This design was run with a modified .lib file in place of the original IHP SG13G2 PDK's. Gate delays, capacitances and power were changed (see the excerpt below), so these are not the results of the original IHP SG13G2. The PDK's .lef, .gds and wire RC files are unchanged.

File: src/rtl/instr_issue_pkg.sv
// Shared opcode constants, field positions, issue states
// and the fetch bundle carried through the issue buffer.
package instr_issue_pkg;

  localparam logic [3:0] OP_JUMP   = 4'd0;
  localparam logic [3:0] OP_RTYPE  = 4'd1;
  localparam logic [3:0] OP_LW     = 4'd2;
  localparam logic [3:0] OP_SW     = 4'd3;
  localparam logic [3:0] OP_BRANCH = 4'd4;
  localparam logic [3:0] OP_MAX    = 4'd4;

  localparam int OPCODE_MSB = 15;
  localparam int OPCODE_LSB = 12;

  typedef enum logic {
    RUN  = 1'b0,
    HALT = 1'b1
  } issue_state_t;

  typedef struct packed {
    logic [15:0] pc;
    logic [15:0] instr;
  } fetch_t;

  function automatic logic op_legal(
    input logic [3:0] op
  );
    return op <= OP_MAX;
  endfunction

endpackage

File: src/rtl/instr_fifo.sv
// DEPTH-entry FIFO of {pc, instr} with push/pop/flush.
// Ports: push/wdata in, pop, flush, head (zero when empty), count.
module instr_fifo
  import instr_issue_pkg::*;
#(
  parameter  int DEPTH = 2,
  localparam int CW    = $clog2(DEPTH + 1)
) (
  input  logic          clock,
  input  logic          reset_n,
  input  logic          push,
  input  fetch_t        wdata,
  input  logic          pop,
  input  logic          flush,
  output fetch_t        head,
  output logic [CW-1:0] count
);

  localparam int PW = (DEPTH > 1) ? $clog2(DEPTH) : 1;
  localparam logic [PW-1:0] LAST = PW'(DEPTH - 1);
  localparam logic [CW-1:0] FULL = CW'(DEPTH);

  fetch_t        mem [DEPTH];
  logic [PW-1:0] rd_ptr;
  logic [PW-1:0] wr_ptr;
  logic          do_push;
  logic          do_pop;

  function automatic logic [PW-1:0] nxt(
    input logic [PW-1:0] p
  );
    return (p == LAST) ? '0 : p + 1'b1;
  endfunction

  assign do_pop  = pop && (count != '0);
  assign do_push = push && ((count != FULL) || do_pop);
  assign head    = (count != '0) ? mem[rd_ptr] : '0;

  always_ff @(posedge clock or negedge reset_n) begin
    if (!reset_n) begin
      rd_ptr <= '0;
      wr_ptr <= '0;
      count  <= '0;
    end else if (flush) begin
      rd_ptr <= '0;
      wr_ptr <= '0;
      count  <= '0;
    end else begin
      if (do_push) wr_ptr <= nxt(wr_ptr);
      if (do_pop)  rd_ptr <= nxt(rd_ptr);
      unique case ({do_push, do_pop})
        2'b10:   count <= count + 1'b1;
        2'b01:   count <= count - 1'b1;
        default: count <= count;
      endcase
    end
  end

  always_ff @(posedge clock) begin
    if (do_push && !flush) mem[wr_ptr] <= wdata;
  end

  a_no_overflow: assert property (
    @(posedge clock) disable iff (!reset_n)
    count <= FULL
  );

endmodule

File: src/rtl/instr_issue.sv
// Fetches instruction words, buffers them and issues opcode/instr/pc
// to decode over valid/ready; handles redirects and halts on bad opcodes.
module instr_issue
  import instr_issue_pkg::*;
#(
  parameter logic [15:0] RESET_PC = 16'h0000,
  parameter int          DEPTH    = 2
) (
  input  logic        clock,
  input  logic        reset_n,
  output logic        imem_req,
  output logic [15:0] imem_addr,
  input  logic [15:0] imem_rdata,
  input  logic        imem_rvalid,
  output logic        issue_valid,
  input  logic        issue_ready,
  output logic [3:0]  opcode,
  output logic [15:0] instr,
  output logic [15:0] pc,
  input  logic        redirect_valid,
  input  logic [15:0] redirect_pc,
  output logic        illegal_op
);

  localparam int CW = $clog2(DEPTH + 1);
  localparam logic [CW:0] LIMIT = (CW + 1)'(DEPTH);

  issue_state_t  state;
  issue_state_t  state_nxt;
  logic [15:0]   fetch_pc;
  logic [15:0]   req_pc;
  logic          outstanding;
  logic          req_epoch;
  logic          epoch;
  fetch_t        head;
  logic [CW-1:0] count;
  logic [CW:0]   credit;
  logic          has_head;
  logic          head_ok;
  logic          push;
  logic          pop;

  assign has_head    = count != '0;
  assign head_ok     = op_legal(head.instr[OPCODE_MSB:OPCODE_LSB]);
  assign issue_valid = has_head && (state == RUN) && head_ok;
  assign pop         = issue_valid && issue_ready;

  // A pop this cycle frees its slot before the response lands,
  // which is what sustains one instruction per cycle.
  assign credit = {1'b0, count}
                + {{CW{1'b0}}, outstanding}
                - {{CW{1'b0}}, pop};

  assign imem_req  = reset_n && (state == RUN)
                  && !redirect_valid && (credit < LIMIT);
  assign imem_addr = fetch_pc;

  // Stale-epoch or unrequested responses are dropped.
  assign push = imem_rvalid && outstanding && (req_epoch == epoch);

  assign opcode     = head.instr[OPCODE_MSB:OPCODE_LSB];
  assign instr      = head.instr;
  assign pc         = head.pc;
  assign illegal_op = state == HALT;

  always_ff @(posedge clock or negedge reset_n) begin
    if (!reset_n) begin
      state       <= RUN;
      fetch_pc    <= RESET_PC;
      req_pc      <= '0;
      outstanding <= 1'b0;
      req_epoch   <= 1'b0;
      epoch       <= 1'b0;
    end else begin
      state       <= state_nxt;
      outstanding <= imem_req;
      if (imem_req) begin
        req_epoch <= epoch;
        req_pc    <= fetch_pc;
        fetch_pc  <= fetch_pc + 16'd1;
      end
      if (redirect_valid) begin
        epoch    <= ~epoch;
        fetch_pc <= redirect_pc;
      end
    end
  end

  always_comb begin
    state_nxt = state;
    unique case (1'b1)
      redirect_valid:
        state_nxt = RUN;
      (state == RUN) && has_head && !head_ok:
        state_nxt = HALT;
      default: ;
    endcase
  end

  instr_fifo #(
    .DEPTH (DEPTH)
  ) u_fifo (
    .clock   (clock),
    .reset_n (reset_n),
    .push    (push),
    .wdata   ('{pc: req_pc, instr: imem_rdata}),
    .pop     (pop),
    .flush   (redirect_valid),
    .head    (head),
    .count   (count)
  );

endmodule
File: config.mk
export PLATFORM = ihp-sg13g2
export DESIGN_NAME = instr_issue
export DESIGN_NICKNAME = d
export VERILOG_FILES = /design/src/rtl/instr_issue_pkg.sv /design/src/rtl/instr_fifo.sv /design/src/rtl/instr_issue.sv
export SDC_FILE = /design/constraint.sdc
export NUM_CORES = 1
export LEC_CHECK = 0
export BUFFER_PORTS_ARGS = -buffer_cell sg13g2_buf_1
export CORE_ASPECT_RATIO = 0.9
export CORE_MARGIN = 17
export CORE_UTILIZATION = 50
export CTS_CLUSTER_DIAMETER = 100
export DETAILED_ROUTE_END_ITERATION = 10
export GPL_ROUTABILITY_DRIVEN = 0
export LIB_FILES = /design/modified/sg13g2_stdcell_typ_1p20V_25C.lib
export PLACE_DENSITY_LB_ADDON = 0.3
export SLEW_MARGIN = 20
export SYNTH_ARGS = -nofsm -noshare
export SYNTH_HDL_FRONTEND = slang
export SYNTH_SLANG_ARGS = --single-unit
File: constraint.sdc
create_clock -name clock -period 3 [get_ports clock]
set_input_delay 0.6 -clock clock [delete_from_list [all_inputs] [get_ports clock]]
set_output_delay 0.6 -clock clock [all_outputs]
set_load 0.01 [all_outputs]
File: ihp-sg13g2_excerpts/config.mk
# Excerpt of ihp-sg13g2/config.mk
# The design's config.mk overrides what is set with ?=.
export DONT_USE_CELLS += \
sg13g2_lgcp_1 \
sg13g2_sighold \
sg13g2_slgcp_1 \
sg13g2_dfrbp_2
export CORE_MARGIN ?= 17.5
export PLACE_DENSITY ?= 0.65
export MIN_ROUTING_LAYER    ?= Metal2
export MAX_ROUTING_LAYER    ?= Metal5
File: ihp-sg13g2_excerpts/tech.lef
# Excerpt of ihp-sg13g2/lef/sg13g2_tech.lef
LAYER Metal1
  TYPE ROUTING ;
  DIRECTION HORIZONTAL ;
  PITCH 0.42 ;
  WIDTH 0.16 ;
END Metal1
LAYER Metal2
  TYPE ROUTING ;
  DIRECTION VERTICAL ;
  PITCH 0.48 ;
  WIDTH 0.20 ;
END Metal2
LAYER Metal3
  TYPE ROUTING ;
  DIRECTION HORIZONTAL ;
  PITCH 0.42 ;
  WIDTH 0.20 ;
END Metal3
LAYER Metal4
  TYPE ROUTING ;
  DIRECTION VERTICAL ;
  PITCH 0.48 ;
  WIDTH 0.20 ;
END Metal4
LAYER Metal5
  TYPE ROUTING ;
  DIRECTION HORIZONTAL ;
  PITCH 0.42 ;
  WIDTH 0.20 ;
END Metal5
# Excerpt of ihp-sg13g2/lef/sg13g2_stdcell.lef
SITE CoreSite
  CLASS CORE ;
  SIZE 0.48 BY 3.78 ;
END CoreSite
File: ihp-sg13g2_excerpts/setRC.tcl
# Excerpt of ihp-sg13g2/setRC.tcl
# Resistance in kohm and capacitance in pF, per um of wire. Final timing uses extracted values instead.
set_layer_rc -layer Metal2 -resistance 2.53519E-03 -capacitance 1.69121E-04
set_layer_rc -layer Metal3 -resistance 1.54329E-03 -capacitance 1.82832E-04
set_layer_rc -layer Metal4 -resistance 6.31424E-04 -capacitance 1.66454E-04
set_layer_rc -layer Metal5 -resistance 6.84051E-04 -capacitance 8.57431E-05
set_wire_rc -signal -resistance 2.07259E-03 -capacitance 1.73072E-04
set_wire_rc -clock -resistance 2.48603E-03 -capacitance 1.44812E-04
File: ihp-sg13g2_excerpts/modified/cells.lib
/* Modified .lib (not the original IHP SG13G2 values) */
/* An excerpt, not the whole library; the values are the modified ones that the flow read. It holds,
   for a selection of cell families, the type with the most total area after synthesis of the first
   run. It also covers part of the worst setup path after layout of the first run. Delay tables are
   given for some arcs of that path, cut to the rows and columns near its slews and loads. Where
   several tables fit an arc's edges, the slowest sets its delay; tables that set no delay on this
   path are left out. Further tables are examples, with their first few index points only.
   Everything else is left out. */
/* /design/modified/sg13g2_stdcell_typ_1p20V_25C.lib (modified) */
library (sg13g2_stdcell_typ_1p20V_25C) {
  delay_model : table_lookup;
  capacitive_load_unit (1,pf);
  leakage_power_unit : "1pW";
  time_unit : "1ns";
  voltage_unit : "1V";
  nom_voltage : 1.2;
  power_lut_template (POWER_7x7ds1) {
    variable_1 : input_transition_time;
    variable_2 : total_output_net_capacitance;
  }
  lu_table_template (TIMING_DELAY_7x7ds1) {
    variable_1 : input_net_transition;
    variable_2 : total_output_net_capacitance;
  }
  power_lut_template (passive_POWER_7x1ds1) {
    variable_1 : input_transition_time;
  }
  cell (sg13g2_a21oi_1) {
    area : 9.072;
    cell_leakage_power : 109.898;
    pin (Y) {
      direction : "output";
      function : "!((A1*A2)+B1)";
    }
    pin (A1) {
      direction : "input";
      capacitance : 0.00322489;
      rise_capacitance : 0.00319493;
      fall_capacitance : 0.00325485;
    }
    pin (A2) {
      direction : "input";
      capacitance : 0.00326295;
      rise_capacitance : 0.00331253;
      fall_capacitance : 0.00321338;
    }
    pin (B1) {
      direction : "input";
      capacitance : 0.00307977;
      rise_capacitance : 0.00315522;
      fall_capacitance : 0.00300434;
    }
  }
  cell (sg13g2_a221oi_1) {
    area : 14.5152;
    pin (Y) {
      direction : "output";
      function : "!((A1*A2)+(B1*B2)+C1)";
      timing () {
        related_pin : "A1";
        timing_sense : negative_unate;
        timing_type : combinational;
        when : "(A2 * B1 * !B2 * !C1)";
        cell_rise (TIMING_DELAY_7x7ds1) {
          index_1 ("0.0186, 0.0966");
          index_2 ("0.001, 0.0234");
          values ( \
            "0.177271, 0.510201", \
            "0.224327, 0.560748" \
          );
        }
      }
    }
    pin (A1) {
      direction : "input";
      capacitance : 0.00317421;
      rise_capacitance : 0.00314714;
      fall_capacitance : 0.00320128;
    }
    pin (A2) {
      direction : "input";
      capacitance : 0.00321264;
      rise_capacitance : 0.00326431;
      fall_capacitance : 0.00316098;
    }
    pin (B1) {
      direction : "input";
      capacitance : 0.00312925;
      rise_capacitance : 0.00312034;
      fall_capacitance : 0.00313815;
    }
    pin (B2) {
      direction : "input";
      capacitance : 0.00323203;
      rise_capacitance : 0.00330122;
      fall_capacitance : 0.00316286;
    }
    pin (C1) {
      direction : "input";
      capacitance : 0.00305581;
      rise_capacitance : 0.00313871;
      fall_capacitance : 0.00297292;
    }
  }
  cell (sg13g2_and3_1) {
    area : 12.7008;
    cell_leakage_power : 108.53;
    pin (X) {
      direction : "output";
      function : "(A*B*C)";
      timing () {
        related_pin : "A";
        timing_sense : positive_unate;
        timing_type : combinational;
        cell_rise (TIMING_DELAY_7x7ds1) {
          index_1 ("0.0186, 0.0966, 0.174");
          index_2 ("0.001, 0.0234");
          values ( \
            "0.149235, 0.274743", \
            "0.202022, 0.328378", \
            "0.240449, 0.369353" \
          );
        }
      }
    }
    pin (A) {
      direction : "input";
      capacitance : 0.00266251;
      rise_capacitance : 0.00265503;
      fall_capacitance : 0.00266997;
    }
    pin (B) {
      direction : "input";
      capacitance : 0.00264013;
      rise_capacitance : 0.00268436;
      fall_capacitance : 0.0025959;
    }
    pin (C) {
      direction : "input";
      capacitance : 0.0026486;
      rise_capacitance : 0.00270544;
      fall_capacitance : 0.00259177;
    }
  }
  cell (sg13g2_buf_1) {
    area : 7.2576;
    pin (X) {
      direction : "output";
      function : "A";
      timing () {
        related_pin : "A";
        timing_sense : positive_unate;
        timing_type : combinational;
        cell_rise (TIMING_DELAY_7x7ds1) {
          index_1 ("0.0186, 0.0966, 0.174, 0.3294, 0.6408");
          index_2 ("0.001, 0.0234");
          values ( \
            "0.0492039, 0.114162", \
            "0.0821446, 0.147736", \
            "0.10275, 0.169071", \
            "0.131579, 0.200677", \
            "0.170335, 0.246518" \
          );
        }
      }
    }
    pin (A) {
      direction : "input";
      capacitance : 0.00316875;
      rise_capacitance : 0.00320982;
      fall_capacitance : 0.00312767;
    }
  }
  cell (sg13g2_buf_8) {
    area : 23.5872;
    cell_leakage_power : 491.81;
    pin (X) {
      direction : "output";
      function : "A";
    }
    pin (A) {
      direction : "input";
      capacitance : 0.0119921;
      rise_capacitance : 0.0121924;
      fall_capacitance : 0.0117918;
    }
  }
  cell (sg13g2_dfrbpq_1) {
    area : 48.9888;
    cell_leakage_power : 245.048;
    pin (Q) {
      direction : "output";
      function : "IQ";
    }
    pin (CLK) {
      direction : "input";
      capacitance : 0.00318513;
      rise_capacitance : 0.00341475;
      fall_capacitance : 0.00291724;
      internal_power () {
        rise_power (passive_POWER_7x1ds1) {
          index_1 ("0.0186, 0.0966, 0.174");
          values ( \
            "0.0106049, 0.0102341, 0.0102594" \
          );
        }
      }
    }
    pin (D) {
      direction : "input";
      capacitance : 0.00163256;
      rise_capacitance : 0.00162096;
      fall_capacitance : 0.00164418;
    }
    pin (RESET_B) {
      direction : "input";
      capacitance : 0.00584966;
      rise_capacitance : 0.00586108;
      fall_capacitance : 0.00584014;
    }
    ff (IQ,IQN) {
      clear : "RESET_B'";
      clocked_on : "CLK";
      next_state : "D";
    }
  }
  cell (sg13g2_dfrbpq_2) {
    area : 50.8032;
    pin (Q) {
      direction : "output";
      function : "IQ";
      timing () {
        related_pin : "CLK";
        timing_sense : non_unate;
        timing_type : rising_edge;
        cell_rise (TIMING_DELAY_7x7ds1) {
          index_1 ("0.0186, 0.0966, 0.174");
          index_2 ("0.001, 0.0468, 0.078");
          values ( \
            "0.212698, 0.303841, 0.359161", \
            "0.260386, 0.351517, 0.406795", \
            "0.293008, 0.384119, 0.439345" \
          );
        }
      }
    }
    pin (CLK) {
      direction : "input";
      capacitance : 0.00319592;
      rise_capacitance : 0.00342593;
      fall_capacitance : 0.00292757;
    }
    pin (D) {
      direction : "input";
      capacitance : 0.00163677;
      rise_capacitance : 0.00162533;
      fall_capacitance : 0.00164823;
    }
    pin (RESET_B) {
      direction : "input";
      capacitance : 0.00590033;
      rise_capacitance : 0.00591224;
      fall_capacitance : 0.0058904;
    }
    ff (IQ,IQN) {
      clear : "RESET_B'";
      clocked_on : "CLK";
      next_state : "D";
    }
  }
  cell (sg13g2_inv_1) {
    area : 5.4432;
    cell_leakage_power : 35.9118;
    pin (Y) {
      direction : "output";
      function : "!(A)";
    }
    pin (A) {
      direction : "input";
      capacitance : 0.00407178;
      rise_capacitance : 0.00414526;
      fall_capacitance : 0.00399831;
    }
  }
  cell (sg13g2_inv_2) {
    area : 7.2576;
    pin (Y) {
      direction : "output";
      function : "!(A)";
      timing () {
        related_pin : "A";
        timing_sense : negative_unate;
        timing_type : combinational;
        cell_rise (TIMING_DELAY_7x7ds1) {
          index_1 ("0.0186, 0.0966");
          index_2 ("0.001, 0.0468, 0.078");
          values ( \
            "0.0243192, 0.114651, 0.173467", \
            "0.0457824, 0.172334, 0.233508" \
          );
        }
      }
    }
    pin (A) {
      direction : "input";
      capacitance : 0.00805833;
      rise_capacitance : 0.00820249;
      fall_capacitance : 0.00791416;
    }
  }
  cell (sg13g2_mux2_1) {
    area : 18.144;
    cell_leakage_power : 133.023;
    pin (X) {
      direction : "output";
      function : "(!S*A0)+(S*A1)";
      internal_power () {
        related_pin : "S";
        rise_power (POWER_7x7ds1) {
          index_1 ("0.0186, 0.0966, 0.174");
          index_2 ("0.001, 0.0234, 0.039");
          values ( \
            "0.00835063, 0.00870078, 0.00872608", \
            "0.0082666, 0.00859899, 0.00865272", \
            "0.00823789, 0.00850515, 0.00856182" \
          );
        }
      }
    }
    pin (A0) {
      direction : "input";
      capacitance : 0.00380935;
      rise_capacitance : 0.00386752;
      fall_capacitance : 0.00375117;
    }
    pin (A1) {
      direction : "input";
      capacitance : 0.00395192;
      rise_capacitance : 0.00400985;
      fall_capacitance : 0.00389398;
    }
    pin (S) {
      direction : "input";
      capacitance : 0.00691892;
      rise_capacitance : 0.00698233;
      fall_capacitance : 0.00685552;
    }
  }
  cell (sg13g2_mux2_2) {
    area : 19.9584;
    pin (X) {
      direction : "output";
      function : "(!S*A0)+(S*A1)";
      timing () {
        related_pin : "S";
        timing_sense : negative_unate;
        timing_type : combinational;
        when : "(A0 * !A1)";
        cell_fall (TIMING_DELAY_7x7ds1) {
          index_1 ("0.0186, 0.0966, 0.174");
          index_2 ("0.001, 0.0468");
          values ( \
            "0.243139, 0.362602", \
            "0.293842, 0.413688", \
            "0.326228, 0.44578" \
          );
        }
      }
    }
    pin (A0) {
      direction : "input";
      capacitance : 0.00379775;
      rise_capacitance : 0.00385182;
      fall_capacitance : 0.00374366;
    }
    pin (A1) {
      direction : "input";
      capacitance : 0.00393912;
      rise_capacitance : 0.00399339;
      fall_capacitance : 0.00388485;
    }
    pin (S) {
      direction : "input";
      capacitance : 0.00690779;
      rise_capacitance : 0.00697138;
      fall_capacitance : 0.00684418;
    }
  }
  cell (sg13g2_nand2_1) {
    area : 7.2576;
    cell_leakage_power : 63.3716;
    pin (Y) {
      direction : "output";
      function : "!(A*B)";
      timing () {
        related_pin : "A";
        timing_sense : negative_unate;
        timing_type : combinational;
        cell_fall (TIMING_DELAY_7x7ds1) {
          index_1 ("0.0186, 0.0966");
          index_2 ("0.001, 0.0234");
          values ( \
            "0.0551732, 0.22718", \
            "0.0968641, 0.303046" \
          );
        }
      }
      internal_power () {
        related_pin : "B";
        rise_power (POWER_7x7ds1) {
          index_1 ("0.0186, 0.0966");
          index_2 ("0.001, 0.0234, 0.039");
          values ( \
            "0.00151534, 0.00162995, 0.00161078", \
            "0.00139683, 0.0015242, 0.00152824" \
          );
        }
      }
    }
    pin (A) {
      direction : "input";
      capacitance : 0.00386715;
      rise_capacitance : 0.00392304;
      fall_capacitance : 0.00381125;
    }
    pin (B) {
      direction : "input";
      capacitance : 0.00399068;
      rise_capacitance : 0.00414868;
      fall_capacitance : 0.00383267;
    }
  }
  cell (sg13g2_nor2_1) {
    area : 7.2576;
    cell_leakage_power : 67.168;
    pin (Y) {
      direction : "output";
      function : "!(A+B)";
    }
    pin (A) {
      direction : "input";
      capacitance : 0.00364882;
      rise_capacitance : 0.00361462;
      fall_capacitance : 0.00368302;
    }
    pin (B) {
      direction : "input";
      capacitance : 0.00350287;
      rise_capacitance : 0.00359132;
      fall_capacitance : 0.00341441;
    }
  }
  cell (sg13g2_nor3_2) {
    area : 16.3296;
    pin (Y) {
      direction : "output";
      function : "!(A+B+C)";
      timing () {
        related_pin : "B";
        timing_sense : negative_unate;
        timing_type : combinational;
        cell_rise (TIMING_DELAY_7x7ds1) {
          index_1 ("0.0186, 0.0966");
          index_2 ("0.001, 0.0468");
          values ( \
            "0.0918705, 0.382541", \
            "0.126726, 0.423853" \
          );
        }
      }
    }
    pin (A) {
      direction : "input";
      capacitance : 0.00691163;
      rise_capacitance : 0.00683269;
      fall_capacitance : 0.00699056;
    }
    pin (B) {
      direction : "input";
      capacitance : 0.00690216;
      rise_capacitance : 0.00690018;
      fall_capacitance : 0.00690413;
    }
    pin (C) {
      direction : "input";
      capacitance : 0.00668622;
      rise_capacitance : 0.00689178;
      fall_capacitance : 0.00648065;
    }
  }
  cell (sg13g2_o21ai_1) {
    area : 9.072;
    cell_leakage_power : 63.32;
    pin (Y) {
      direction : "output";
      function : "!((A1+A2)*B1)";
      timing () {
        related_pin : "B1";
        timing_sense : negative_unate;
        timing_type : combinational;
        when : "(!A1 * A2)";
        cell_fall (TIMING_DELAY_7x7ds1) {
          index_1 ("0.0966, 0.174");
          index_2 ("0.001, 0.0234");
          values ( \
            "0.0903209, 0.290233", \
            "0.109747, 0.349638" \
          );
        }
      }
    }
    pin (A1) {
      direction : "input";
      capacitance : 0.00448416;
      rise_capacitance : 0.00460736;
      fall_capacitance : 0.00436096;
    }
    pin (A2) {
      direction : "input";
      capacitance : 0.004443;
      rise_capacitance : 0.00469163;
      fall_capacitance : 0.00419437;
    }
    pin (B1) {
      direction : "input";
      capacitance : 0.00426881;
      rise_capacitance : 0.00438849;
      fall_capacitance : 0.00414912;
    }
  }
  cell (sg13g2_or3_1) {
    area : 12.7008;
    cell_leakage_power : 75.5923;
    pin (X) {
      direction : "output";
      function : "(A+B+C)";
      timing () {
        related_pin : "A";
        timing_sense : positive_unate;
        timing_type : combinational;
        cell_rise (TIMING_DELAY_7x7ds1) {
          index_1 ("0.0186, 0.0966");
          index_2 ("0.001, 0.0234");
          values ( \
            "0.0948979, 0.19433", \
            "0.155, 0.255011" \
          );
        }
      }
    }
    pin (A) {
      direction : "input";
      capacitance : 0.00306119;
      rise_capacitance : 0.00307368;
      fall_capacitance : 0.00304872;
    }
    pin (B) {
      direction : "input";
      capacitance : 0.0029826;
      rise_capacitance : 0.00302597;
      fall_capacitance : 0.00293924;
    }
    pin (C) {
      direction : "input";
      capacitance : 0.00283563;
      rise_capacitance : 0.00294928;
      fall_capacitance : 0.002722;
    }
  }
  cell (sg13g2_tiehi) {
    area : 7.2576;
    cell_leakage_power : 39.4849;
    pin (L_HI) {
      direction : "output";
      function : "1";
    }
  }
  cell (sg13g2_xor2_1) {
    area : 14.5152;
    cell_leakage_power : 110.89;
    pin (X) {
      direction : "output";
      function : "(A^B)";
      timing () {
        related_pin : "A";
        timing_sense : non_unate;
        timing_type : combinational;
        cell_rise (TIMING_DELAY_7x7ds1) {
          index_1 ("0.0186, 0.0966, 0.174");
          index_2 ("0.001, 0.0234");
          values ( \
            "0.106882, 0.347014", \
            "0.158958, 0.407256", \
            "0.190827, 0.457967" \
          );
        }
      }
    }
    pin (A) {
      direction : "input";
      capacitance : 0.00586018;
      rise_capacitance : 0.00592992;
      fall_capacitance : 0.00579042;
    }
    pin (B) {
      direction : "input";
      capacitance : 0.00523832;
      rise_capacitance : 0.00532111;
      fall_capacitance : 0.00515554;
    }
  }
}
The following results are with the modified .lib, not the original.
; After elaboration in Yosys (flattened, before gate mapping)
; Memories as Yosys holds them, arrays and structs flattened.
; Index checks and enable logic that the tools add are counted.
[word_totals]
reg_bits = 40
word_cells = 60
out_inout_bits = 55
memories = 1
ramBits = 64
[op_classes]
n_reduce_logical = 21
muxes = 14
add_sub_neg = 7
magnitude_cmp = 2
eq_ne = 4
n_bitwise = 2
[mem_list]
columns = memory, depth, word_bits, rd, rd_clocked_by_memory_dff, write_ports, line
row1 = u_fifo.mem, 2, 32, 1, 0, 1, instr_fifo.sv:23  ; fetch_t mem [DEPTH];
[op_table]
columns = operator, count
row1 = $mux 16, 2
row2 = $mux 32, 1
row3 = $add 16x1->16 const B, 1
row4 = $logic_and 1x1->1, 12
row5 = $reduce_bool 2->1, 5
row6 = $mux 1, 8
row7 = $le 4x3->1 const B, 1
row8 = $pmux 2 s2, 1
row9 = $add 2x1->3, 1
row10 = $lt 3x2->1 const B, 1
row11 = $reduce_bool 3->1, 1
row12 = $sub 3x1->3, 1
row13 = $add 1x1->1 const B, 2
row14 = $add 2x1->2 const B, 1
row15 = $eq 2x1->1 const B, 1
row16 = $eq 2x2->1 const B, 1
row17 = $logic_not 1->1, 2
row18 = $mux 2, 1
row19 = $ne 2x2->1 const B, 1
row20 = $not 1->1, 2
row21 = $pmux 1 s2, 1
row22 = $sub 2x1->2 const B, 1
row23 = $eq 1x1->1, 1
row24 = $logic_or 1x1->1, 1

; Depth between registers and ports, before layout
; Gate-level depths: netlist of the first run.
[logic_depth]
depth_word = 11
depth_mapped = 13
mapped_depth_nobuf = 8

; By module
; From an unflattened synthesis of the first run, not the netlist that was laid out.
[hier_totals]
hier_cells = 443
hier_area_um2 = 9019.3
[by_module_without_submodules]
columns = module, area_each_um2, seq_area_each_um2, n_inst, cells_each
row1 = instr_fifo, 5713.5, 3331.2, 1, 269
row2 = instr_issue, 3305.8, 1763.6, 1, 174

; Least setup slack after synthesis of the first run
; No wires, ideal clock.
[synth_timing]
kind = in2out
from = in issue_ready
to = out imem_req
path_slack_ps = 95
path_buffers = 3
cell_stages = 9
arrival_time_ps = 2305
cell_sequence = nand2b_1 nor3_2 o21ai_1 a221oi_1 nand2_1 buf_2 inv_2 buf_4 buf_4
[synth_via]
elab_chain_len = 4
[synth_rtl]
columns = item, line
row1 = start: declaration, instr_issue.sv:16  ; input logic issue_ready,
row2 = $logic_and 1x1->1, instr_issue.sv:46  ; assign pop = issue_valid && issue_ready;
row3 = $sub 3x1->3, instr_issue.sv:52  ; - {{CW{1'b0}}, pop};
row4 = $lt 3x2->1, instr_issue.sv:55  ; && !redirect_valid && (credit < LIMIT);
row5 = $logic_and 1x1->1, instr_issue.sv:55
row6 = end: declaration, instr_issue.sv:11  ; output logic imem_req,
; No other way between the ends.

; Worst setup path in the final report of the first run
[layout_timing]
from = reg u_fifo.rd_ptr
to = out imem_req
[layout_via]
elab_chain_len = 8
[layout_rtl]
columns = item, line
row1 = start: declaration, instr_fifo.sv:24  ; logic [PW-1:0] rd_ptr;
row2 = start signal: assignment, instr_fifo.sv:50  ; if (do_pop) rd_ptr <= nxt(rd_ptr);
row3 = $mem_v2 2x32, -
row4 = $mux 32, instr_fifo.sv:37  ; assign head = (count != '0) ? mem[rd_ptr] : '0;
row5 = $le 4x3->1, instr_issue_pkg.sv:28  ; return op <= OP_MAX;
row6 = $logic_and 1x1->1, instr_issue.sv:45  ; assign issue_valid = has_head && (state == RUN) && head_ok;
row7 = $logic_and 1x1->1, instr_issue.sv:46
row8 = $sub 3x1->3, instr_issue.sv:52
row9 = $lt 3x2->1, instr_issue.sv:55
row10 = $logic_and 1x1->1, instr_issue.sv:55
; No other way between the ends.

; The excerpt's cells in the synthesized netlist of the first run
[synth_cell_usage]
columns = cell_type, count, total_area_um2
row1 = dfrbpq_1, 104, 5094.8
row2 = mux2_1, 72, 1306.4
row3 = nand2_1, 53, 384.7
row4 = a21oi_1, 42, 381.0
row5 = o21ai_1, 32, 290.3
row6 = buf_8, 7, 165.1
row7 = buf_1, 18, 130.6
row8 = nor2_1, 18, 130.6
row9 = inv_1, 14, 76.2
row10 = xor2_1, 4, 58.1
row11 = or3_1, 3, 38.1
row12 = and3_1, 2, 25.4
row13 = nor3_2, 1, 16.3
row14 = a221oi_1, 1, 14.5
row15 = inv_2, 1, 7.3
row16 = tiehi, 1, 7.3
row17 = types not in the excerpt (15), 97, 972.0
row18 = all cells, 470, 9098.6

; Worst setup path after layout of the first run, arc by arc
; With extracted wires. A load is pins plus wire; the timer also models wire resistance, so a delay can differ from the table's value at that load.
[layout_path_start]
kind = reg2out
launch_clock_arrival_ns = 0.3391
[layout_path_arcs]
columns = cell_type, pins, edge_in_out, input_wire_delay_ns, input_transition_ns, fanout, output_load_pF, arc_delay_ns, t_out_ns
row1 = dfrbpq_2, CLK -> Q, rise -> rise, 0.0000, 0.0319, 6, 0.0370, 0.2921, 0.6312
row2 = mux2_2, S -> X, rise -> fall, 0.0004, 0.1082, 2, 0.0141, 0.3329, 0.9646
row3 = nor3_2, B -> Y, fall -> rise, 0.0003, 0.0788, 1, 0.0071, 0.1581, 1.1230
row4 = o21ai_1, B1 -> Y, rise -> fall, 0.0001, 0.1340, 1, 0.0034, 0.1228, 1.2459
row5 = buf_1, A -> X, fall -> fall, 0.0000, 0.0922, 2, 0.0108, 0.1074, 1.3533
row6 = a221oi_1, A1 -> Y, fall -> rise, 0.0001, 0.0433, 1, 0.0041, 0.2378, 1.5913
row7 = buf_1, A -> X, rise -> rise, 0.0000, 0.2044, 2, 0.0113, 0.1391, 1.7304
row8 = nand2_1, A -> Y, rise -> fall, 0.0001, 0.0582, 1, 0.0060, 0.1185, 1.8490
row9 = buf_2, A -> X, fall -> fall, 0.0000, 0.1016, 6, 0.0348, 0.1433, 1.9924
row10 = inv_2, A -> Y, fall -> rise, 0.0008, 0.0659, 5, 0.0243, 0.0942, 2.0873
row11 = buf_1, A -> X, rise -> rise, 0.0004, 0.0855, 1, 0.0127, 0.1116, 2.1994
[layout_path_end]
arrival_time_ns = 2.1995
required_time_ns = 2.4000
path_slack_ns = 0.2005

The following results are with the modified .lib, not the original.
==> impl_results.md, run 1 <==
* Outcome: finished, violations left
* Failing checks: fanout limit
* Well-Tap Cells at 0
* Fill cell count at 881
* PortBufs at 91
* Leakage Power at 316 nW
* WL per Instance at 23.7 um
* CTS max path bufs at 2
* Wl on Metal2 at 8.29 mm
* Commonest non-fill, non-tap cell in the layout: buf_1
* DRT iter0 DRCs at 187
* Startpoint Class: register
* Clk sinks at 104
* Area post-placement at 10200 sq um
* Peak VDD IR at 7380 uV
* Layout cell share with drive strength beyond 1 at 0.0457
* Die H at 162 um
* Crit-path cells: mux2_2 -> nor3_2 -> o21ai_1 -> buf_1 -> a221oi_1 -> buf_1 -> nand2_1 -> buf_2 -> inv_2 -> buf_1
* Post-synthesis cell area at 9100 sq um
* Metal3 WL post-DR at 7.34 mm
* Cts bufs inserted at 17
* CTS tree: done
* Most frequent cells in the layout: buf_1 (159), dfrbpq_1 (101), mux2_1 (71)
* DP Wirelength at 12.5 mm
* Min Hold Slack at 444 ps
* Netlist cell types at 31
* Via count at 3745
* Antenna viol nets, final at 0
* Pin count of the biggest net entering global routing at 17
* Via-to-Cell Ratio at 5.52
* Fmax at 357 MHz
* Pre-Repair DR Iteration Count at 4
* CORE AREA at 17700 sq um
* Synthesized instance count at 470
* Vias in the first global route at 3995
* Worst Path Class, Setup: register to output pin
* #FFs+latches synth at 104
* Slowest stage cell, crit path: mux2_2
* Die W at 176 um
* HP Class: register to register
* Rel. slew slack at 0.878
* Worst setup margin at 200 ps
* Skew final at 10.0 ps
* Tcrit/Tclk final at 0.933
* RSZ-0062 raised after global routing: no
* CP Capture Type: output pin
* CTS H-tree lvls at 4
* Die ar. at 28500 sq um
* Fin area at 11100 sq um
* Min cycle time layout at 2800 ps
* Area occupied by multi-input gates at 3520 sq um
* Initial antenna violation count at 0
* Total wire length at 16.0 mm
* Syn Area/Cell at 19.4 sq um
* GRT overflow at 0
* Yosys warnings at 1
* Reg area at 5100 sq um
* CTS root buf: buf_8
* First-pass GRT wire length at 25.3 mm
* Starting Density at 0.515
* DRC at 0
* Worst-path maximum fanout at 6
* Layout area overhead at 22.0%
* Max-Cap Viols at 0
* Worst slack at placement at -115 ps
* Crit path top cell by count: buf_1
* Ports at 92
* Max-fanout violation count at 1
* Worst-skew pair later-pin latency at 350 ps
* WP data arrival at 2200 ps
* Clk slew on worst S/H paths at 30 ps
* CP max stage delay at 330 ps
* Worst path required time at 2400 ps
* Worst-Margin Slew at 307 ps
* Rows at 33
* Power Dens Cells at 402 nW/um^2
* Final setup viols at 0
* Final nets at 709
* CTS Hold Buffers Added at 0
* Global-route usage over all layers at 0.0777
* Endpoints failing hold at 0
* Post-synthesis sequential area ratio at 0.560
* Metal4 routed WL at 412 um
* N_diodes at 0
* Max Slew Vio Count at 0
## critical path: cells and delay by family (launching register included)
| kind | cells | cell delay [ps] |
|---|---|---|
| compound gates | 2 | 360 |
| buf+inv | 5 | 590 |
| flops | 1 | 290 |
| mux | 1 | 330 |
| simple gates | 2 | 280 |
## flip-flops by register name (all words and copies together), names as in the netlist
| signal | count |
|---|---|
| u_fifo.mem | 64 |
| imem_addr | 16 |
| req_pc | 16 |
| u_fifo.count | 2 |
| epoch | 1 |
| illegal_op | 1 |
| outstanding | 1 |
| req_epoch | 1 |
| u_fifo.rd_ptr | 1 |
| u_fifo.wr_ptr | 1 |
## layout make-up
| cell class | instances | area share |
|---|---|---|
| clock buffers | 25 | 0.0727 |
| inverters | 15 | 0.00752 |
| multi-input cells | 315 | 0.317 |
| flip-flops and latches | 104 | 0.459 |
| tie cells | 64 | 0.0418 |
| repair buffers | 155 | 0.102 |
## routing by layer
metal / vias up / GRT usage / part of all wire
Metal3: 69 / 0.126 / 0.46
Metal1: 2037 / - / -
Metal5: - / 0 / 0
Metal4: 0 / 0 / 0.026
Metal2: 1639 / 0.191 / 0.52
## report_power, final
group	internal, mW	switching (mW)	total [mW]
clock	0.636	0.472	1.11
combinational	0.320	0.403	0.723
sequential	2.39	0.248	2.63
## metrics by stage
step	TNS, ps	utilization	std cells	total power, mW
floorplan	0	-	533	3.12
global placement	0	0.579	646	3.32
detailed placement	-1480	0.579	646	3.36
CTS	0	0.627	675	4.49
global route	0	0.629	678	4.67
finish	0	0.629	678	4.47
## repair_timing
| action | 4_1_cts | 5_1_grt |
|---|---|---|
| gates resized for setup | 2 | 6 |
| setup endpoints to repair | 32 | 63 |
| pin swaps | 2 | 1 |
| setup buffers | 4 | 3 |
## worst paths after layout
path / start / cells past startpoint / end / slack [ps]
max: u_fifo.rd_ptr / 10 / imem_req / 200
min: epoch / 1 / epoch / 440
max reg2reg: u_fifo.count[0] / 12 / u_fifo.mem[0][4] / 230
min reg2reg: epoch / 1 / epoch / 440
max in group asynchronous: reset_n / 5 / req_pc[1] / 1470
min in group asynchronous: reset_n / 2 / imem_addr[9] / 790
## Yosys cell counts
library cell	instances	area [sq um]
a21o_1	2	25.4
a21oi_1	42	381
a21oi_2	1	14.5
a221oi_1	1	14.5
a22oi_1	15	163
and2_1	2	18.1
and3_1	2	25.4
buf_1	18	131
buf_2	6	54.4
buf_4	4	58.1
buf_8	7	165
dfrbpq_1	104	5090
inv_1	14	76.2
inv_2	1	7.26
mux2_1	72	1310
nand2_1	53	385
nand2b_1	35	318
nand2b_2	1	14.5
nand3_1	11	99.8
nand4_1	2	21.8
nor2_1	18	131
nor2b_1	5	45.4
nor3_1	3	27.2
nor3_2	1	16.3
nor4_1	3	32.7
o21ai_1	32	290
or2_1	4	36.3
or3_1	3	38.1
tiehi	1	7.26
xnor2_1	3	43.5
xor2_1	4	58.1
## cells by family after synthesis
kind of cell	share of synthesized area
AO/OA/AOI/OAI	0.0977
XOR/XNOR	0.0112
buffers and inverters	0.0540
flip-flops	0.560
multiplexers	0.144
other	0.000798
AND/OR/NAND/NOR	0.133
(Power assumes the default switching activity.)
==> run 2, diff against run 1 <==
ABC_AREA = 1   (was default)
The following results are with the modified .lib, not the original.
==> run 2 against run 1 <==
Against the previous run: the flow still finishes with violations (fanout limit); design area grew 2.4%; global-route usage grew 0.44 points; first-iteration DRC count grew 17%; non-clock buffer count grew 12; critical path depth grew 3; area after synthesis shrank 0.28%; register-to-register slack lost 30 ps; hold slack lost 22 ps; clock power is essentially flat; via count grew 19%; critical endpoint unchanged; largest power group unchanged.
==> impl_results.md, run 2 <==
* Outcome: finished, violations left
* Failing checks: fanout limit
* Rel. slew slack at 0.855 (-0.0230)
* Worst Path Class, Setup: register to output pin
* Total wire length at 17.2 mm (+6.9%)
* Mux share of post-synthesis cell area at 0 (-0.144)
* CTS Hold Buffers Added at 0 (unchanged)
* Max Slew Vio Count at 0 (unchanged)
* Well-Tap Cells at 0 (unchanged)
* GRT overflow at 0 (unchanged)
* Post-synthesis cell area at 9070 sq um (-0.28%)
* Largest register by flop count: u_fifo.mem
* Synth top area cells: dfrbpq_1 (56%), nor2_1 (14%), a21oi_1 (9.3%)
* DP Wirelength at 13.5 mm (+8.4%)
* Die H at 162 um (-0.11%)
* End of the critical path: imem_req
* Final Util at 0.644 (+0.0151)
* Max-Cap Viols at 0 (unchanged)
* Top_reg_cell synth: dfrbpq_1
* Power Dens Cells at 437 nW/um^2 (+8.7%)
* Pre-Repair DR Iteration Count at 4 (unchanged)
* Critical Path Start: u_fifo.rd_ptr
* Clk slew on worst S/H paths at 30 ps (about the same)
* Worst setup margin at 150 ps (-50.9 ps)
* Netlist cell types at 24 (-23%)
* Switch Pwr at 1.57 mW (+40%)
* Antenna viol nets, final at 0 (unchanged)
* Gate power share at 0.254 (+0.092)
* Layout area overhead at 25.3%
* Fmax at 351 MHz (-1.8%)
* Final nets at 859 (+21%)
* Most numerous cell in the Yosys netlist: nor2_1
* Final setup viols at 0 (unchanged)
* CTS tree: done
* Largest register FFs at 64 (unchanged)
* Clk sinks at 104 (unchanged)
* DRC at 0 (unchanged)
* CP Capture Type: output pin
* Rows at 33 (unchanged)
* Post-synthesis sequential area ratio at 0.561 (+0.00154)
* Flop pwr share at 0.523 (-0.067)
* Synthesized instance count at 609 (+30%)
* Worst slack at placement at -355 ps (-240 ps)
* Top cells by count, synth: nor2_1 (181), dfrbpq_1 (104), a21oi_1 (93)
* Layout cell share with drive strength beyond 1 at 0.0604 (+0.0147)
* Initial antenna violation count at 0 (unchanged)
* Final Total Pwr at 4.97 mW (+11%)
* Max-fanout violation count at 1 (unchanged)
* Worst-path maximum fanout at 6 (unchanged)
* CTS H-tree lvls at 4 (unchanged)
* Area leader, netlist: dfrbpq_1
* Cts bufs inserted at 17 (unchanged)
* Largest family of logic cells by synthesized area: simple AND/OR/NAND/NOR gates
* WP data arrival at 2250 ps (+50 ps)
* Net switching fraction of the power at 0.316 (+0.0644)
* Clock share of power at 0.224 (-0.024)
* R2r endpoint: u_fifo.mem[0][14]
* Internal power at 3.40 mW (+1.7%)
* Syn Area/Cell at 14.9 sq um (-23%)
* HP Class: register to register
* Launch point of the worst reg-to-reg path: u_fifo.rd_ptr
* Post-synth top area share at 0.561 (+0.00154)
* Fill cell count at 870 (-1.2%)
* Yosys warnings at 1 (unchanged)
* Skew final at 8.27 ps (-1.73 ps)
* Via-to-Cell Ratio at 5.36 (-3.0%)
* First-pass GRT wire length at 27.5 mm (+8.6%)
* Worst reg-to-reg path cell count at 18 (+6)
* Ports at 92 (unchanged)
* R2R setup slack at 200 ps (-30 ps)
* Starting Density at 0.514 (-0.00144)
* Setup_tns at 0 ps (unchanged)
* Min cycle time layout at 2850 ps (+50.9 ps)
* DRT iter0 DRCs at 219 (+17%)
* PortBufs at 91 (unchanged)
* Commonest non-fill, non-tap cell in the layout: nor2_1
* Most frequent cells in the layout: nor2_1 (179), buf_1 (165), dfrbpq_1 (102)
* Global-route usage over all layers at 0.0821 (+0.00440)
* Worst-skew pair later-pin latency at 340 ps (about the same)
* Die W at 176 um (-0.11%)
* Vias in the first global route at 4518 (+13%)
* Placed insts at 794 (+23%)
* Die ar. at 28500 sq um (-0.22%)
* #FFs+latches synth at 104 (unchanged)
* CORE AREA at 17700 sq um (unchanged)
* Pin count of the biggest net entering global routing at 17 (unchanged)
* Startpoint Class: register
* Post-Layout Cell Count at 828 (+22%)
* Endpoints failing hold at 0 (unchanged)
* Leakage Power at 313 nW (-1.1%)
* Via count at 4438 (+19%)
* Post-synthesis xor/xnor area fraction at 0.00960 (-0.00157)
* N_diodes at 0 (unchanged)
* Worst-Margin Slew at 364 ps (+57.8 ps)
* CTS root buf: buf_8
* Complex-gate fraction of the synthesized area at 0.101 (+0.00292)
* Tcrit/Tclk final at 0.950 (+0.0170)
* Worst path required time at 2400 ps (about the same)
* WL per Instance at 20.7 um (-12%)
* Peak VDD IR at 4890 uV (-34%)
* CTS max path bufs at 2 (unchanged)
* Simple-Gate Fraction of Synth Area at 0.249 (+0.116)
[run 2: cell count changes in the layout (fill, tap and decap cells not counted), sizes merged, moves of 4 or more]
cell,previous run,this run
nor3,4,60
a22oi,15,3
nor2,18,183
inv,15,80
nand2b,36,2
o21ai,32,4
buf,180,192
nand2,53,9
mux2,72,0
or2,4,0
nor2b,5,20
nand3,11,2
a21oi,43,93
[run 2: worst min path at each step]
| stage | start | to | slack, ps | depth (start not counted) |
|---|---|---|---|---|
| after floorplan | epoch | epoch | 390 | 1 |
| after global placement | epoch | epoch | 410 | 1 |
| after detailed placement | epoch | epoch | 410 | 1 |
| after CTS | epoch | epoch | 420 | 1 |
| after global routing | epoch | epoch | 440 | 1 |
| final | epoch | epoch | 420 | 1 |
[run 2: what timing repair did]
item,4_1_cts,5_1_grt
setup endpoints to repair,97,91
resized for setup,6,14
endpoints found under the hold margin,0,0
gates cloned,0,0
pin swaps,4,9
setup buffers,3,6
[run 2: logic make-up after synthesis]
kind of cell	after synthesis
AND/OR/NAND/NOR	282
buffers and inverters	116
flip-flops	104
AO/OA/AOI/OAI	100
XOR/XNOR	6
other	1
[run 2: per-stage QoR]
stage          instance area [sq um]  hold WS (ps)
2_1_floorplan                   9530           387
3_5_place_dp                   10400           407
6_report                       11400           422
4_1_cts                        11300           423
5_1_grt                        11400           443
3_3_place_gp                   10400           408
[run 2: cell type report]
type                            count  area (sq um)  area share
Inverter                           80           446      0.0393
Clock buffer                       25           807      0.0710
Timing Repair Buffer              167          1230       0.108
Multi-Input combinational cell    388          3320       0.292
Tie cell                           64           464      0.0408
Sequential cell                   104          5100       0.448
[run 2: power groups by stage]
stage	registers (mW)	logic, mW	clock network, mW
finish	2.60	1.26	1.11
floorplan	2.56	0.766	0
detailed placement	2.61	1.21	0
global placement	2.60	1.16	0
global route	2.63	1.44	1.19
CTS	2.60	1.23	1.13
[run 2: worst max-delay path, cell delays in order, from the launching register on]
cell and delay, ps:
dfrbpq_2 290, buf_1 110, nor2_1 130, nor3_2 120, nor2_1 150, nor2b_2 80
nor2_2 100, inv_2 80, nor3_2 130, buf_2 130, a21oi_1 110, nor2_1 130
nor2b_2 230, buf_2 130
[run 2: metal layers]
metal	up-vias	routed length [um]	GRT usage
Metal1	2374	-	-
Metal2	1980	9050	0.203
Metal3	84	7760	0.133
Metal4	0	353	0
Metal5	-	0	0
==> run 3, diff against run 2 <==
CTS_BUF_LIST = sg13g2_buf_4   (was default)
The following results are with the modified .lib, not the original.
==> run 3 against run 2 <==
Against the previous run: the flow still finishes with violations (fanout limit); sequential power hardly changed; maximum frequency up 0.85%; power down 12%; count of clock-buffer cells in the layout shrank 8; via count rose by 0.77%; sequential share of layout area increased by 2.0 points; setup slack improved by 24 ps; final cell count rose by 0.48%; largest cell class unchanged.
==> impl_results.md, run 3 (synthesized netlist as in run 2, its figures left out) <==
* Worst slack at placement at -355 ps (unchanged)
* CTS Hold Buffers Added at 0 (unchanged)
* Post-Layout Cell Count at 832 (+0.48%)
* R2r endpoint: imem_addr[15]
* Pin count of the biggest net entering global routing at 17 (unchanged)
* Worst-skew pair later-pin latency at 320 ps (-20 ps)
* Net switching fraction of the power at 0.328 (+0.0120)
* Clock share of power at 0.115 (-0.109)
* Min Hold Slack at 430 ps (+7.92 ps)
* Worst-path maximum fanout at 6 (unchanged)
* Final Util at 0.617 (-0.0272)
* Placed insts at 794 (unchanged)
* Rel. slew slack at 0.856 (about the same)
* CORE AREA at 17700 sq um (unchanged)
* Power Dens Cells at 399 nW/um^2 (-8.6%)
* Wl on Metal2 at 8.87 mm (-2.0%)
* Worst Path Class, Setup: register to output pin
* Rows at 33 (unchanged)
* Worst Hold Depth at 1 (unchanged)
* First-pass GRT wire length at 27.5 mm (-0.19%)
* Antenna viol nets, final at 0 (unchanged)
* Via-to-Cell Ratio at 5.38 (+0.28%)
* Fill cell count at 926 (+6.4%)
* Internal power at 2.92 mW (-14%)
* Total wire length at 17.0 mm (-0.80%)
* WP data arrival at 2230 ps (-20 ps)
* Fmax at 354 MHz (+0.85%)
* Final Total Pwr at 4.35 mW (-12%)
* CP Capture Type: output pin
* HP Class: register to register
* Worst Path Buf+Inv at 4 (unchanged)
* Outcome: finished, violations left
* Flop pwr share at 0.595 (+0.072)
* Die H at 162 um (unchanged)
* WL per Instance at 20.5 um (-1.3%)
* R2R setup slack at 220 ps (+20 ps)
* DRT iter0 DRCs at 244 (+11%)
* Die ar. at 28500 sq um (unchanged)
* Most frequent cells in the layout: nor2_1 (178), buf_1 (159), dfrbpq_1 (100)
* Switch Pwr at 1.43 mW (-9.2%)
* Gate power share at 0.290 (+0.036)
* CP max stage delay at 300 ps (about the same)
* CTS max path bufs at 2 (unchanged)
* Min-Delay Endpoint: epoch
* Global-route usage over all layers at 0.0818 (-0.000277)
* PortBufs at 91 (unchanged)
* Endpoints failing hold at 0 (unchanged)
* Vias in the first global route at 4533 (+0.33%)
* CTS H-tree lvls at 4 (unchanged)
* Cts bufs inserted at 17 (unchanged)
* DP Wirelength at 13.5 mm (unchanged)
* Clk sinks at 104 (unchanged)
* Die W at 176 um (unchanged)
* Worst setup margin at 174 ps (+24.1 ps)
* CTS root buf: buf_4
* Metal4 routed WL at 373 um (+5.7%)
* Critical path's top delay family: simple AND/OR/NAND/NOR gates
* Ports at 92 (unchanged)
* Via count at 4472 (+0.77%)
* Failing checks: fanout limit
* Final nets at 863 (+0.47%)
* Slowest stage cell, crit path: dfrbpq_2
* Well-Tap Cells at 0 (unchanged)
* CTS tree: done
* Worst reg-to-reg path cell count at 14 (-4)
* Pre-Repair DR Iteration Count at 4 (unchanged)
* Startpoint Class: register
* Max Slew Vio Count at 0 (unchanged)
* Skew final at 9.55 ps (+1.28 ps)
* Peak VDD IR at 7470 uV (+53%)
* N_diodes at 0 (unchanged)
* Tcrit/Tclk final at 0.942 (-0.00802)
* DRC at 0 (unchanged)
* Max-Cap Viols at 0 (unchanged)
* Worst-Margin Slew at 362 ps (-2.12 ps)
* Largest register FFs at 64 (unchanged)
* Clk slew on worst S/H paths at 50 ps (+20 ps)
* Initial antenna violation count at 0 (unchanged)
* Starting Density at 0.514 (unchanged)
* Crit-path cells: inv_2 -> nor2_1 -> nor3_2 -> nor2_2 -> nor2b_2 -> nor2_2 -> inv_2 -> nor3_2 -> buf_2 -> xnor2_1 -> nor2b_1 -> nor2b_2 -> buf_2
* GRT overflow at 0 (unchanged)
* Largest register by flop count: u_fifo.mem
* Min-delay src: epoch
* Layout area overhead at 20.0%
* Launch point of the worst reg-to-reg path: imem_addr[3]
* Final setup viols at 0 (unchanged)
* Worst path required time at 2400 ps (about the same)
* Commonest non-fill, non-tap cell in the layout: nor2_1
* Layout cell share with drive strength beyond 1 at 0.0661 (+0.00572)
* Metal3 WL post-DR at 7.78 mm (+0.34%)
* Leakage Power at 318 nW (+1.8%)
* Min cycle time layout at 2830 ps (-24.1 ps)
* Max-fanout violation count at 1 (unchanged)
==> run 3: changes by cell type in the layout (fill, tap and decap cells not counted), sizes merged <==
cell,change
buf,-4
inv,+8
==> run 3: per-layer routing <==
metal | part of all wire | GRT usage | vias up
Metal4 | 0.022 | 0 | 0
Metal3 | 0.46 | 0.135 | 89
Metal5 | 0 | 0 | -
Metal2 | 0.52 | 0.199 | 2003
Metal1 | - | - | 2380
==> run 3: worst reg2reg max path, stage by stage (launching register included) <==
cell	delay, ps
dfrbpq_1	280
inv_1	160
nor4_2	280
nand3_1	250
buf_1	170
nor4_2	320
nand3_1	230
buf_1	140
buf_1	90
nor2_2	130
nand2_2	170
nor3_2	160
nor3_1	110
nor2b_1	110
inv_1	60
==> run 3: worst max path at each step <==
stage / startpoint / to / slack [ps] / cells after the start
after detailed placement: u_fifo.rd_ptr / u_fifo.mem[0][14] / -360 / 17
after floorplan: imem_addr[0] / imem_addr[15] / 40 / 11
after global placement: u_fifo.rd_ptr / u_fifo.mem[0][1] / -130 / 17
final: u_fifo.rd_ptr / imem_req / 170 / 13
after global routing: u_fifo.rd_ptr / imem_req / -40 / 13
after CTS: u_fifo.rd_ptr / u_fifo.mem[0][14] / -20 / 17
==> run 3: what timing repair did <==
action / 4_1_cts / 5_1_grt
setup endpoints to repair: 98 / 93
setup buffers: 6 / 7
gates resized for setup: 5 / 20
pin swaps: 4 / 8
==> run 3: final cells by class <==
| class | count | area, sq um | share of cell area |
|---|---|---|---|
| Clock buffer | 17 | 247 | 0.0227 |
| Clock inverter | 8 | 43.5 | 0.00400 |
| Inverter | 80 | 443 | 0.0407 |
| Multi-Input combinational cell | 388 | 3330 | 0.306 |
| Sequential cell | 104 | 5100 | 0.469 |
| Tie cell | 64 | 464 | 0.0427 |
| Timing Repair Buffer | 171 | 1260 | 0.116 |
==> run 3: per-stage QoR <==
| step | setup TNS (ps) | area, sq um |
|---|---|---|
| after floorplan | 0 | 9530 |
| after global placement | -5090 | 10400 |
| after detailed placement | -19760 | 10400 |
| after CTS | -20.8 | 10800 |
| after global routing | -101 | 10900 |
| final | 0 | 10900 |
==> run 3: power groups by stage <==
stage	registers (mW)	logic (mW)	clock network (mW)
floorplan	2.56	0.766	0
global placement	2.60	1.16	0
detailed placement	2.61	1.21	0
CTS	2.58	1.23	0.516
global route	2.62	1.45	0.571
finish	2.59	1.26	0.500
